==> src/rtl/redmule_clk_en_ctrl_if.sv <==
// Control-side bundle of the RedMulE clock-enable controller: system enables and
// activity in, per-domain gate enables and status out.
interface redmule_clk_en_ctrl_if #(
    parameter int unsigned N_DOMAINS  = 2,
    parameter int unsigned IDLE_CNT_W = 8
);
    logic                  test_mode;
    logic [N_DOMAINS-1:0]  fetch_enable;
    logic [N_DOMAINS-1:0]  busy;
    logic [N_DOMAINS-1:0]  wake_req;
    logic [IDLE_CNT_W-1:0] idle_thr;
    logic [N_DOMAINS-1:0]  clk_en;
    logic [N_DOMAINS-1:0]  ready;
    logic [N_DOMAINS-1:0]  sleep;

    // System control / activity source
    modport master (
        output test_mode, fetch_enable, busy, wake_req, idle_thr,
        input  clk_en, ready, sleep
    );

    // Clock-enable controller
    modport slave (
        input  test_mode, fetch_enable, busy, wake_req, idle_thr,
        output clk_en, ready, sleep
    );
endinterface

==> src/rtl/redmule_clk_en_ctrl.sv <==
// Per-domain clock-enable controller for RedMulE: OFF/WAKE/ON/SLEEP FSM per domain with
// idle-based auto-gating, wake-on-request and a settle delay before ready.
module redmule_clk_en_dom #(
    parameter int unsigned IDLE_CNT_W = 8,
    parameter int unsigned WAKE_LAT   = 2
) (
    input  logic                  clk_i,
    input  logic                  rst_ni,
    input  logic                  fetch_en_i,
    input  logic                  busy_i,
    input  logic                  wake_req_i,
    input  logic [IDLE_CNT_W-1:0] idle_thr_i,
    output logic                  clk_en_o,
    output logic                  ready_o,
    output logic                  sleep_o
);
    typedef enum logic [1:0] {ST_OFF, ST_WAKE, ST_ON, ST_SLEEP} state_e;

    localparam int unsigned SETTLE_W = (WAKE_LAT > 1) ? $clog2(WAKE_LAT) : 1;
    localparam logic [SETTLE_W-1:0] SETTLE_LAST = SETTLE_W'(WAKE_LAT - 1);

    state_e                state_q, state_d;
    logic [IDLE_CNT_W-1:0] idle_cnt_q, idle_cnt_d;
    logic [SETTLE_W-1:0]   settle_q, settle_d;
    logic                  clk_en_q, clk_en_d;
    logic                  ready_q, ready_d;
    logic                  sleep_q, sleep_d;

    logic                  active;
    logic [IDLE_CNT_W:0]   idle_inc;

    always_comb begin
        active     = busy_i | wake_req_i;
        // One extra bit so the threshold compare still works once the count saturates
        idle_inc   = {1'b0, idle_cnt_q} + {{IDLE_CNT_W{1'b0}}, 1'b1};
        state_d    = state_q;
        idle_cnt_d = idle_cnt_q;
        settle_d   = settle_q;

        if (!fetch_en_i) begin
            state_d    = ST_OFF;
            idle_cnt_d = '0;
            settle_d   = '0;
        end else begin
            unique case (state_q)
                ST_OFF: begin
                    state_d  = ST_WAKE;
                    settle_d = '0;
                end
                ST_WAKE: begin
                    if (settle_q == SETTLE_LAST) begin
                        state_d    = ST_ON;
                        idle_cnt_d = '0;
                    end else begin
                        settle_d = settle_q + SETTLE_W'(1);
                    end
                end
                ST_ON: begin
                    if (active) begin
                        idle_cnt_d = '0;
                    end else begin
                        idle_cnt_d = idle_inc[IDLE_CNT_W] ? '1 : idle_inc[IDLE_CNT_W-1:0];
                        if ((idle_thr_i != '0) && (idle_inc >= {1'b0, idle_thr_i}))
                            state_d = ST_SLEEP;
                    end
                end
                ST_SLEEP: begin
                    if (active) begin
                        state_d    = ST_WAKE;
                        idle_cnt_d = '0;
                        settle_d   = '0;
                    end
                end
                default: state_d = ST_OFF;
            endcase
        end

        // Outputs follow the next state so they are flops, not decodes of state_q
        clk_en_d = (state_d == ST_WAKE) || (state_d == ST_ON);
        ready_d  = (state_d == ST_ON);
        sleep_d  = (state_d == ST_SLEEP);
    end

    always_ff @(posedge clk_i) begin
        if (!rst_ni) begin
            state_q    <= ST_OFF;
            idle_cnt_q <= '0;
            settle_q   <= '0;
            clk_en_q   <= 1'b0;
            ready_q    <= 1'b0;
            sleep_q    <= 1'b0;
        end else begin
            state_q    <= state_d;
            idle_cnt_q <= idle_cnt_d;
            settle_q   <= settle_d;
            clk_en_q   <= clk_en_d;
            ready_q    <= ready_d;
            sleep_q    <= sleep_d;
        end
    end

    assign clk_en_o = clk_en_q;
    assign ready_o  = ready_q;
    assign sleep_o  = sleep_q;
endmodule

module redmule_clk_en_ctrl #(
    parameter int unsigned N_DOMAINS  = 2,
    parameter int unsigned IDLE_CNT_W = 8,
    parameter int unsigned WAKE_LAT   = 2
) (
    input  logic                  clk_i,
    input  logic                  rst_ni,
    redmule_clk_en_ctrl_if.slave  ctrl
);
    logic [N_DOMAINS-1:0] fsm_en;
    logic [N_DOMAINS-1:0] ready_v;
    logic [N_DOMAINS-1:0] sleep_v;

    for (genvar d = 0; d < N_DOMAINS; d++) begin : g_dom
        redmule_clk_en_dom #(
            .IDLE_CNT_W (IDLE_CNT_W),
            .WAKE_LAT   (WAKE_LAT)
        ) u_dom (
            .clk_i      (clk_i),
            .rst_ni     (rst_ni),
            .fetch_en_i (ctrl.fetch_enable[d]),
            .busy_i     (ctrl.busy[d]),
            .wake_req_i (ctrl.wake_req[d]),
            .idle_thr_i (ctrl.idle_thr),
            .clk_en_o   (fsm_en[d]),
            .ready_o    (ready_v[d]),
            .sleep_o    (sleep_v[d])
        );
    end

    // test_mode bypasses the flops so scan can run the gated clocks straight out of reset
    assign ctrl.clk_en = fsm_en | {N_DOMAINS{ctrl.test_mode}};
    assign ctrl.ready  = ready_v;
    assign ctrl.sleep  = sleep_v;

`ifndef SYNTHESIS
    a_ready_has_clk: assert property (@(posedge clk_i) disable iff (!rst_ni)
        (ready_v & ~fsm_en) == '0);
    a_sleep_not_ready: assert property (@(posedge clk_i) disable iff (!rst_ni)
        (sleep_v & ready_v) == '0);
`endif
endmodule

==> src/flat_wrapper.sv <==
// flat-port wrapper written by rule: the top's interface ports become plain ports
module redmule_clk_en_ctrl_flat 
#(
    parameter int unsigned N_DOMAINS  = 2,
    parameter int unsigned IDLE_CNT_W = 8,
    parameter int unsigned WAKE_LAT   = 2
)
  (clk_i, rst_ni, ctrl_test_mode, ctrl_fetch_enable, ctrl_busy, ctrl_wake_req, ctrl_idle_thr, ctrl_clk_en, ctrl_ready, ctrl_sleep);
  redmule_clk_en_ctrl_if #(.N_DOMAINS(N_DOMAINS), .IDLE_CNT_W(IDLE_CNT_W)) ctrl_i ();
  input  logic clk_i;
  input  logic rst_ni;
  input wire logic [$bits(ctrl_i.test_mode)-1:0] ctrl_test_mode;
  input wire logic [$bits(ctrl_i.fetch_enable)-1:0] ctrl_fetch_enable;
  input wire logic [$bits(ctrl_i.busy)-1:0] ctrl_busy;
  input wire logic [$bits(ctrl_i.wake_req)-1:0] ctrl_wake_req;
  input wire logic [$bits(ctrl_i.idle_thr)-1:0] ctrl_idle_thr;
  output wire logic [$bits(ctrl_i.clk_en)-1:0] ctrl_clk_en;
  output wire logic [$bits(ctrl_i.ready)-1:0] ctrl_ready;
  output wire logic [$bits(ctrl_i.sleep)-1:0] ctrl_sleep;
  assign ctrl_i.test_mode = ctrl_test_mode;
  assign ctrl_i.fetch_enable = ctrl_fetch_enable;
  assign ctrl_i.busy = ctrl_busy;
  assign ctrl_i.wake_req = ctrl_wake_req;
  assign ctrl_i.idle_thr = ctrl_idle_thr;
  assign ctrl_clk_en = ctrl_i.clk_en;
  assign ctrl_ready = ctrl_i.ready;
  assign ctrl_sleep = ctrl_i.sleep;
  redmule_clk_en_ctrl #(.N_DOMAINS(N_DOMAINS), .IDLE_CNT_W(IDLE_CNT_W), .WAKE_LAT(WAKE_LAT)) u_core (.clk_i(clk_i), .rst_ni(rst_ni), .ctrl(ctrl_i));
endmodule
==> config.mk <==
export PLATFORM = asap7
export DESIGN_NAME = redmule_clk_en_ctrl_flat
export DESIGN_NICKNAME = d
export VERILOG_FILES = /design/src/rtl/redmule_clk_en_ctrl_if.sv /design/src/rtl/redmule_clk_en_ctrl.sv /design/src/flat_wrapper.sv
export SDC_FILE = /design/constraint.sdc
export NUM_CORES = 1
export LEC_CHECK = 0
export ABC_CLOCK_PERIOD_IN_PS = 573
export BUFFER_PORTS_ARGS = -buffer_cell BUFx2_ASAP7_75t_R
export CORE_UTILIZATION = 45
export CORNER = BC
export CTS_CLUSTER_SIZE = 8
export DETAILED_ROUTE_END_ITERATION = 7
export PLACE_DENSITY = 0.65
export SLEW_MARGIN = 25
export SYNTH_ARGS = -nofsm -noshare
export SYNTH_HDL_FRONTEND = slang
export SYNTH_SLANG_ARGS = --single-unit
==> constraint.sdc <==
# times in ps, capacitances in fF
create_clock -name clk_i -period 573 [get_ports clk_i]
set_clock_uncertainty 15 [all_clocks]
set_input_delay 28.65 -clock clk_i [delete_from_list [all_inputs] [get_ports clk_i]]
set_output_delay 28.65 -clock clk_i [all_outputs]
set_load 1 [all_outputs]
After elaboration in Yosys (flattened, before gate mapping)
Index checks and enable logic that the tools add are counted.
- flip-flop bits (word level): 28
- output and inout port bits: 6
- word-level logic and storage cells: 82
- add/subtract/negate cells: 4
- order comparisons: 2
- eq/ne operators: 16
- multiplexer cells: 28
- bitwise logic cells: 3
- reduce and logical (&&, ||, !) cells: 17
- operator list (operator ; count):
    $mux W8 ; 8
    $pmux W8 S3 ; 2
    $mux W2 ; 10
    $add A8 B1 Y9 const B ; 2
    $ge A9 B8 Y1 ; 2
    $eq A2 B2 Y1 const B ; 8
    $pmux W2 S4 ; 2
    $reduce_bool A3 Y1 ; 4
    $eq A2 B1 Y1 const B ; 4
    $ne A2 B2 Y1 const B ; 4
    $reduce_and A2 Y1 ; 4
    $reduce_bool A8 Y1 ; 1
    $pmux W1 S3 ; 2
    $reduce_and A3 Y1 ; 2
    $logic_not A2 Y1 ; 2
    $mux W1 ; 4
    $add A1 B1 Y1 const B ; 2
    $logic_and A1 B1 Y1 ; 2
    $logic_or A1 B1 Y1 ; 2
    $or A1 B1 Y1 ; 2
    $or A2 B2 Y2 ; 1

Logic depth before layout (Yosys ltp)
Gate-level depths: netlist of the first run.
- word-level depth: 9
- gate-level depth with buffers: 8
- depth with buffers taken out: 7

Modules after synthesis
Synthesis of the first run repeated with hierarchy kept, for this count alone.
- cell total of the unflattened synthesis: 248
- area total of the unflattened synthesis: 30.880 µm²
- modules (own cells, without submodules) (module ; instances ; cells each ; area an instance (µm²)):
    redmule_clk_en_dom ; 2 ; 123 ; 15.353
    redmule_clk_en_ctrl ; 1 ; 2 ; 0.175

Worst setup path after synthesis of the first run
No wires, ideal clock.
- kind: register -> register
- start: reg u_core.g_dom[1].u_dom.idle_cnt_q[0]
- end: reg u_core.g_dom[1].u_dom.clk_en_q
- setup time: 10.1 ps
- arrival time: 242.4 ps
- required time: 547.9 ps
- setup slack: 305.5 ps
- cell stages (with the launch flop): 9
- cell sequence: DFFHQNx1 > BUFx6f > OR5x2 > NOR3x2 > FAx1 > OR3x1 > OR4x1 > OA222x2 > OA211x2
- word-level cells in the longest chain between the ends: 9
- ends and longest elaborated chain (what ; RTL line ; source):
    start, declared ; redmule_clk_en_ctrl.sv:23 ; logic [IDLE_CNT_W-1:0] idle_cnt_q, idle_cnt_d;
    start signal, assigned ; redmule_clk_en_ctrl.sv:94 ; idle_cnt_q <= idle_cnt_d;
    $add A8 B1 Y9 (*) ; redmule_clk_en_ctrl.sv:35 ; idle_inc = {1'b0, idle_cnt_q} + {{IDLE_CNT_W{1'b0}}, 1'b1};
    $ge A9 B8 Y1 (*) ; redmule_clk_en_ctrl.sv:63 ; if ((idle_thr_i != '0) && (idle_inc >= {1'b0, idle_thr_i}))
    $logic_and A1 B1 Y1 (*) ; redmule_clk_en_ctrl.sv:63 ;
    $mux W2 (*) ; redmule_clk_en_ctrl.sv:63 ;
    $mux W2 (*) ; redmule_clk_en_ctrl.sv:59 ; if (active) begin
    $pmux W2 S4 (*) ; redmule_clk_en_ctrl.sv:45 ; unique case (state_q)
    $mux W2 (*) ; redmule_clk_en_ctrl.sv:40 ; if (!fetch_en_i) begin
    $eq A2 B1 Y1 / $eq A2 B2 Y1 (equally long branches) ; redmule_clk_en_ctrl.sv:79 ; clk_en_d = (state_d == ST_WAKE) || (state_d == ST_ON);
    $logic_or A1 B1 Y1 (*) ; redmule_clk_en_ctrl.sv:79 ;
    end signal, assigned ; redmule_clk_en_ctrl.sv:96 ; clk_en_q <= clk_en_d;
    end, declared ; redmule_clk_en_ctrl.sv:25 ; logic clk_en_q, clk_en_d;
Mark *: on every way between the ends. The rest lies on a longest branch, timed or not.
A chain may end at the register's enable or synchronous reset.

Worst setup path in the final report of the first run
Ends and elaborated chain as after synthesis.

==> flow_summary.ini, run 1 <==
[detailed_routing]
ant_nets = 0
dr_total_vias = 1983
dr_wl_m3_um = 225
drt-total-wl_um = 465
drc = 0
wl_per_cell_um = 1.51
first_pass_iters = 2
routed_via_density = 6.44
m2_length_um = 198
route.m4.wl_um = 32
drt_iter0_drc = 45

[setup_path]
critPathMaxFanout = 8
reg2reg_slack_ps = 297
r2r_start = u_core.g_dom[1].u_dom.idle_cnt_q[0]
arrival_ps = 302
worstSetupPathType = register to register
crit_chain = OR5x2, NOR3x2, FAx1, OR3x1, OR4x1, OA222x2, OA211x2
r2r_end = u_core.g_dom[1].u_dom.clk_en_o
end_kind = register
cp.buffers_inverters = 0
critical_path.slowest_cell = DFFHQNx1
reg2reg_depth = 7
start_kind = register
required_ps = 599
cp_slowest_stage_delay_ps = 59
cp_top_family = simple AND/OR/NAND/NOR gates

[clock_network]
cts.repair.resized = 0
cts_max_level = 1
cts_root_buffer = BUFx2
clkLatencyLatePin_ps = 38
cts_buffers = 3
clkTransAtPathRegs_ps = 34
post-cts-setup-buffers = 0
clock-sinks = 28
clock_path_buffers = 2
cts_tree = built

[sta]
slew_viol_final = 0
tightest_slew_ps = 102
slew_headroom_pct = 68.0
setup_viol = 0
period_share_pct = 48.2
hold_viol = 0
rsz0062_at_grt = no
timing.fmax_ghz = 3.62
tns_ps = 0
period_minus_slack_ps = 276

[power_and_ir_drop]
switching_share_pct = 25.4
seqPwrFrac_pct = 62.3
ir_worst_vdd_mv = 0.955
switchingPower_mw = 0.0304
powerDensity_nw_per_um2 = 3870
p_leak_nw = 19.4
p_clk_share_pct = 24.1
combPwrFrac_pct = 13.6
internal-power_mw = 0.0891

[outcome]
status = completed

[logic_synthesis]
synth_xor_area_share_pct = 5.16
synth_comb_area_leader = compound AO/OA/AOI/OAI gates
yosysSeqAreaShare_pct = 28.9
synth_compound_area_share_pct = 29.6
syn_inst = 236
syn_area_um2 = 28.3
async_flop_share_pct = 0
ys_ff_latch = 28
yosysWarnings = 1
synth_adder_area_share_pct = 2.11
ys_types = 32
synth-main-ff-cell = DFFHQNx1
synth_nets = 254
yosys.area_share.simple_pct = 25.6
synth_area_per_cell_um2 = 0.120

[place]
numPortBuffers = 22
dp_hpwl_um = 358
gp_congestion = 0.528

[worst_hold_path]
hold-path-endpoint = u_core.g_dom[1].u_dom.sleep_o
hold_class = primary input to register
hold_start = rst_ni
min_path_cells = 4

[cells_and_area]
finalNetCount = 270
drive_above_1_share_pct = 37.6
diodes = 0
area_delta_synth_final_pct = 9.08
post-route-util_pct = 50.0

[die]
die_area_um2 = 98.5
num_rows = 29
start_util_pct = 45.8
die_h_um = 9.93
die_w_um = 9.93
ios = 23
core_region_area_um2 = 61.7

[global_route]
grt_overflow = 0
grt_pass1_vias = 1904
grt_start_max_net_pins = 15
grt_pass1_wl_um = 798
track_usage_pct = 6.04

[flow_run]
maxCapViolCount = 0
[kinds of logic (layout without fill, tap and decap cells)]
kind of cell / count (synthesis) / after routing
fa+ha+maj: 4 / 4
buf+inv: 42 / 56
xor+xnor: 9 / 9
flops: 28 / 28
simple gates: 77 / 77
compound gates: 76 / 76
[routing by layer]
layer | track usage, % | vias to the layer above | part of all wire (%)
M2 | 13.5 | 1079 | 43
M4 | 1.74 | 13 | 6.9
M7 | 0 | - | 0
M1 | - | 839 | -
M6 | 0 | 0 | 0
M5 | 1.60 | 0 | 1.7
M3 | 12.3 | 52 | 48
[worst min-delay path: stages]
cell     delay (ps)
BUFx2            11
BUFx2            16
NAND2x1          12
NOR2x1            7
[per-stage QoR]
| stage | hold slack, ps | area, µm² | setup WS, ps | power (mW) | instances |
|---|---|---|---|---|---|
| 4_1_cts | 7.32 | 30.8 | 296 | 0.120 | 308 |
| 3_3_place_gp | 28.0 | 30.3 | 296 | 0.0929 | 300 |
| 5_1_grt | 7.82 | 30.8 | 289 | 0.123 | 308 |
| 2_1_floorplan | 13.1 | 28.3 | 306 | 0.0885 | 236 |
| 3_5_place_dp | 28.3 | 30.3 | 293 | 0.0929 | 300 |
| 6_report | 7.71 | 30.8 | 297 | 0.119 | 308 |
[power by group through the flow]
| stage | Sequential (mW) | Combinational (mW) | Clock, mW |
|---|---|---|---|
| floorplan | 0.0772 | 0.0113 | 0 |
| global placement | 0.0773 | 0.0156 | 0 |
| detailed placement | 0.0773 | 0.0157 | 0 |
| CTS | 0.0744 | 0.0163 | 0.0295 |
| global route | 0.0745 | 0.0170 | 0.0316 |
| finish | 0.0744 | 0.0162 | 0.0288 |
[placed cells by master (no fill, tap or decap)]
cell type / count
NOR2x1: 20
AND4x1: 1
OA211x2: 6
OA21x2: 26
AO22x1: 3
OR3x1: 16
OR4x1: 5
AOI21x1: 4
NOR3x1: 2
MAJx2: 3
AO21x1: 22
OR2x2: 9
NOR3x2: 1
OA22x2: 3
OR5x2: 1
FAx1: 1
OA222x2: 1
AOI22x1: 1
NAND2x1: 11
INVx1: 26
OR5x1: 1
AOI211x1: 2
AND2x2: 6
XNOR2x2: 8
OAI22x1: 1
XNOR2x1: 1
OAI21x1: 2
DFFHQNx1: 28
AND3x1: 4
AO221x1: 5
BUFx2: 30
[worst max-delay path by stage]
stage	from	endpoint	slack [ps]	cells after the start
3_5_place_dp	u_core.g_dom[1].u_dom.idle_cnt_q[0]	u_core.g_dom[1].u_dom.clk_en_o	293	7
5_1_grt	u_core.g_dom[1].u_dom.idle_cnt_q[0]	u_core.g_dom[1].u_dom.clk_en_o	289	7
4_1_cts	u_core.g_dom[1].u_dom.idle_cnt_q[0]	u_core.g_dom[1].u_dom.clk_en_o	296	7
3_3_place_gp	u_core.g_dom[1].u_dom.idle_cnt_q[0]	u_core.g_dom[1].u_dom.clk_en_o	296	7
6_report	u_core.g_dom[1].u_dom.idle_cnt_q[0]	u_core.g_dom[1].u_dom.clk_en_o	297	7
2_1_floorplan	u_core.g_dom[1].u_dom.idle_cnt_q[0]	u_core.g_dom[1].u_dom.clk_en_o	306	8
[sequential cells by signal, indices dropped and copies added (netlist names)]
name,cells
u_core.g_dom.u_dom.clk_en_o,2
u_core.g_dom.u_dom.idle_cnt_q,16
u_core.g_dom.u_dom.ready_o,2
u_core.g_dom.u_dom.settle_q,2
u_core.g_dom.u_dom.sleep_o,2
u_core.g_dom.u_dom.state_q,4
[timing repair]
item / 4_1_cts / 5_1_grt
hold endpoints to repair: 5 / 0
hold buffers: 5 / 0
endpoints found under the setup margin: 0 / 0
[cell usage after synthesis, drive strengths merged, types with 3 or more instances]
master  instances  area [µm²]
DFFHQN         28        8.16
INV            26        1.14
OA21           26        2.65
AO21           22        1.92
NOR2           20        1.75
BUF            16        1.31
OR3            16        1.40
NAND2          11       0.962
OR2             9       0.787
XNOR2           9        1.46
AND2            6       0.525
OA211           6       0.700
AO221           5       0.729
OR4             5       0.510
AND3            4       0.350
AOI21           4       0.467
AO22            3       0.394
MAJ             3       0.394
NOR3            3       0.612
OA22            3       0.437
[layout make-up]
class / instances / area, µm²
clock buffers: 3 / 0.219
fillers: 349 / 30.9
inverters: 26 / 1.14
multi-input cells: 166 / 17.7
flip-flops and latches: 28 / 8.16
well taps: 58 / 1.69
repair buffers: 27 / 1.97
No activity file was read; power rests on OpenSTA's default activity.
==> run 2, diff against run 1 <==
ABC_CLOCK_PERIOD_IN_PS = 230   (was 573)
PLACE_DENSITY = 0.68   (was 0.65)
clock period = 230 ps   (was 573 ps; I/O delays follow)
==> run 2 against run 1 <==
  * The run now ends with negative setup slack unresolved
  * First-iteration DRC count down 58%
  * Via count up 9.8%
  * Maximum frequency up 14%
  * Utilization up 5.1 points
  * Combinational power rose to 2.7 times the previous value
  * Critical path type unchanged
  * Routed wire length up 6.9%
  * Global-route usage up 0.30 points
  * Sequential share of layout area down 2.4 points
  * Sequential power up 150%
==> flow_summary.ini, run 2 (synthesized netlist as in run 1, its figures left out) <==
[setup_path]
end_kind = register
arrival_ps = 268
reg2reg_slack_ps = -11
critPathMaxFanout = 4
crit_end = u_core.g_dom[1].u_dom.clk_en_o
r2r_end = u_core.g_dom[1].u_dom.clk_en_o
required_ps = 257
start_kind = register
r2r_start = u_core.g_dom[1].u_dom.idle_cnt_q[1]
reg2reg_depth = 7
worstSetupPathType = register to register
cp-startpoint = u_core.g_dom[1].u_dom.idle_cnt_q[1]

[detailed_routing]
drc = 0
routed_via_density = 6.31
m2_length_um = 216
dr_wl_m3_um = 242
drt-total-wl_um = 497
dr_total_vias = 2178
ant_nets = 0
first_pass_iters = 4
route.m4.wl_um = 30
wl_per_cell_um = 1.44
drt_iter0_drc = 19

[clock_network]
clkTransAtPathRegs_ps = 36
clock-sinks = 28
clock_path_buffers = 2
clkLatencyLatePin_ps = 39
cts_root_buffer = BUFx2
cts_buffers = 3
cts_max_level = 1
cts_tree = built

[cells_and_area]
finalNetCount = 306
fillers = 355
drive_above_1_share_pct = 46.3
final_common_cell = BUFx2
layout_common_cells = 41 x BUFx2, 27 x DFFHQNx1, 26 x INVx1, 26 x OA21x2, 25 x BUFx3
largest_reg_flops = 16
top_regs = u_core.g_dom.u_dom.idle_cnt_q (16), u_core.g_dom.u_dom.state_q (4)
multi_input_area_um2 = 17.7
post-route-util_pct = 55.1
largest_register = u_core.g_dom.u_dom.idle_cnt_q
regArea_um2 = 8.18
diodes = 0
area_delta_synth_final_pct = 20.3

[die]
die_w_um = 9.93
die_area_um2 = 98.5
core_region_area_um2 = 61.7
start_util_pct = 45.8
ios = 23
num_rows = 29
die_h_um = 9.93

[global_route]
grt_pass1_wl_um = 844
track_usage_pct = 6.34
grt_busiest_layer = M2
m2_usage_pct = 14.5
grt_util_m3_pct = 12.8
grt_overflow = 0
grt_start_max_net_pins = 16
m4_usage_pct = 1.82
grt_pass1_vias = 2064

[power_and_ir_drop]
ir_worst_vdd_mv = 2.33
p_total_mw = 0.309
p_leak_nw = 24.0
powerDensity_nw_per_um2 = 9100

[flow_run]
maxCapViolCount = 0

[sta]
fin_ws_ps = -11.1
period_minus_slack_ps = 241
slew_viol_final = 0
rsz0062_at_grt = yes
setup_viol = 5
timing.fmax_ghz = 4.15
hold_viol = 0
period_share_pct = 105
slew_headroom_pct = 67.6
tightest_slew_ps = 104

[outcome]
violations = negative setup slack
status = finished, violations left

[place]
numPortBuffers = 22
gp_congestion = 0.522
dp_hpwl_um = 375

[worst_hold_path]
hold_start = ctrl_wake_req[1]
hold_class = primary input to register
==> run 2: changes by cell type in the layout (fill, tap and decap cells not counted), sizes merged <==
cell,change
BUF,+37
==> run 2: worst min-delay path by stage <==
stage / to / slack [ps] / depth (start not counted)
after global routing: u_core.g_dom[1].u_dom.settle_q / 2 / 5
after global placement: u_core.g_dom[0].u_dom.ready_o / 12 / 2
after floorplan: u_core.g_dom[0].u_dom.ready_o / -3 / 1
after detailed placement: u_core.g_dom[0].u_dom.ready_o / 13 / 2
final: u_core.g_dom[1].u_dom.settle_q / 2 / 5
after CTS: u_core.g_dom[1].u_dom.settle_q / 1 / 5
==> run 2: what timing repair did <==
item / in CTS / in global routing
pin swaps: 8 / 6
resized for setup: 0 / 1
setup buffers: 0 / 2
hold buffers: 15 / 0
setup endpoints to repair: 8 / 13
endpoints found under the hold margin: 11 / 0
==> run 2: through the flow <==
step                      instance area [µm²]  TNS, ps  setup slack, ps  hold WS, ps  std cells
after floorplan                          28.3     -134            -31.3        -2.95        236
after global placement                   32.4    -36.3            -13.8         12.3        324
after detailed placement                 32.4    -48.2            -16.0         13.4        324
after CTS                                33.8    -28.9            -10.4         1.03        343
after global routing                     34.0    -60.9            -15.0         2.12        345
final                                    34.0    -30.9            -11.1         1.73        345
==> run 2: critical path: stages, from the launching register on <==
cell      delay [ps]
DFFHQNx1          43
OR5x2             46
NOR3x2            13
FAx1              32
OR3x1             22
OR4x1             22
OA222x2           26
OA211x2           23
==> run 2: final cells by class <==
| class | count | area share (%) |
|---|---|---|
| multi-input combinational | 166 | 52.0 |
| sequential | 28 | 24.1 |
| timing repair buffer | 63 | 14.8 |
| tap | 58 | 4.97 |
| inverter | 26 | 3.34 |
| clock buffer | 4 | 0.858 |
==> run 2: per-layer routing <==
metal  vias up  share of wire, %
M1         911                 -
M2        1186                43
M3          66                49
M4          15               6.0
M5           0               1.8
M6           0                 0
M7           -                 0
==> run 2: where the power goes <==
group | total [mW] | internal [mW] | switching, mW
clock network | 0.0797 | 0.0235 | 0.0562
registers | 0.185 | 0.184 | 0.00130
logic | 0.0443 | 0.0227 | 0.0216
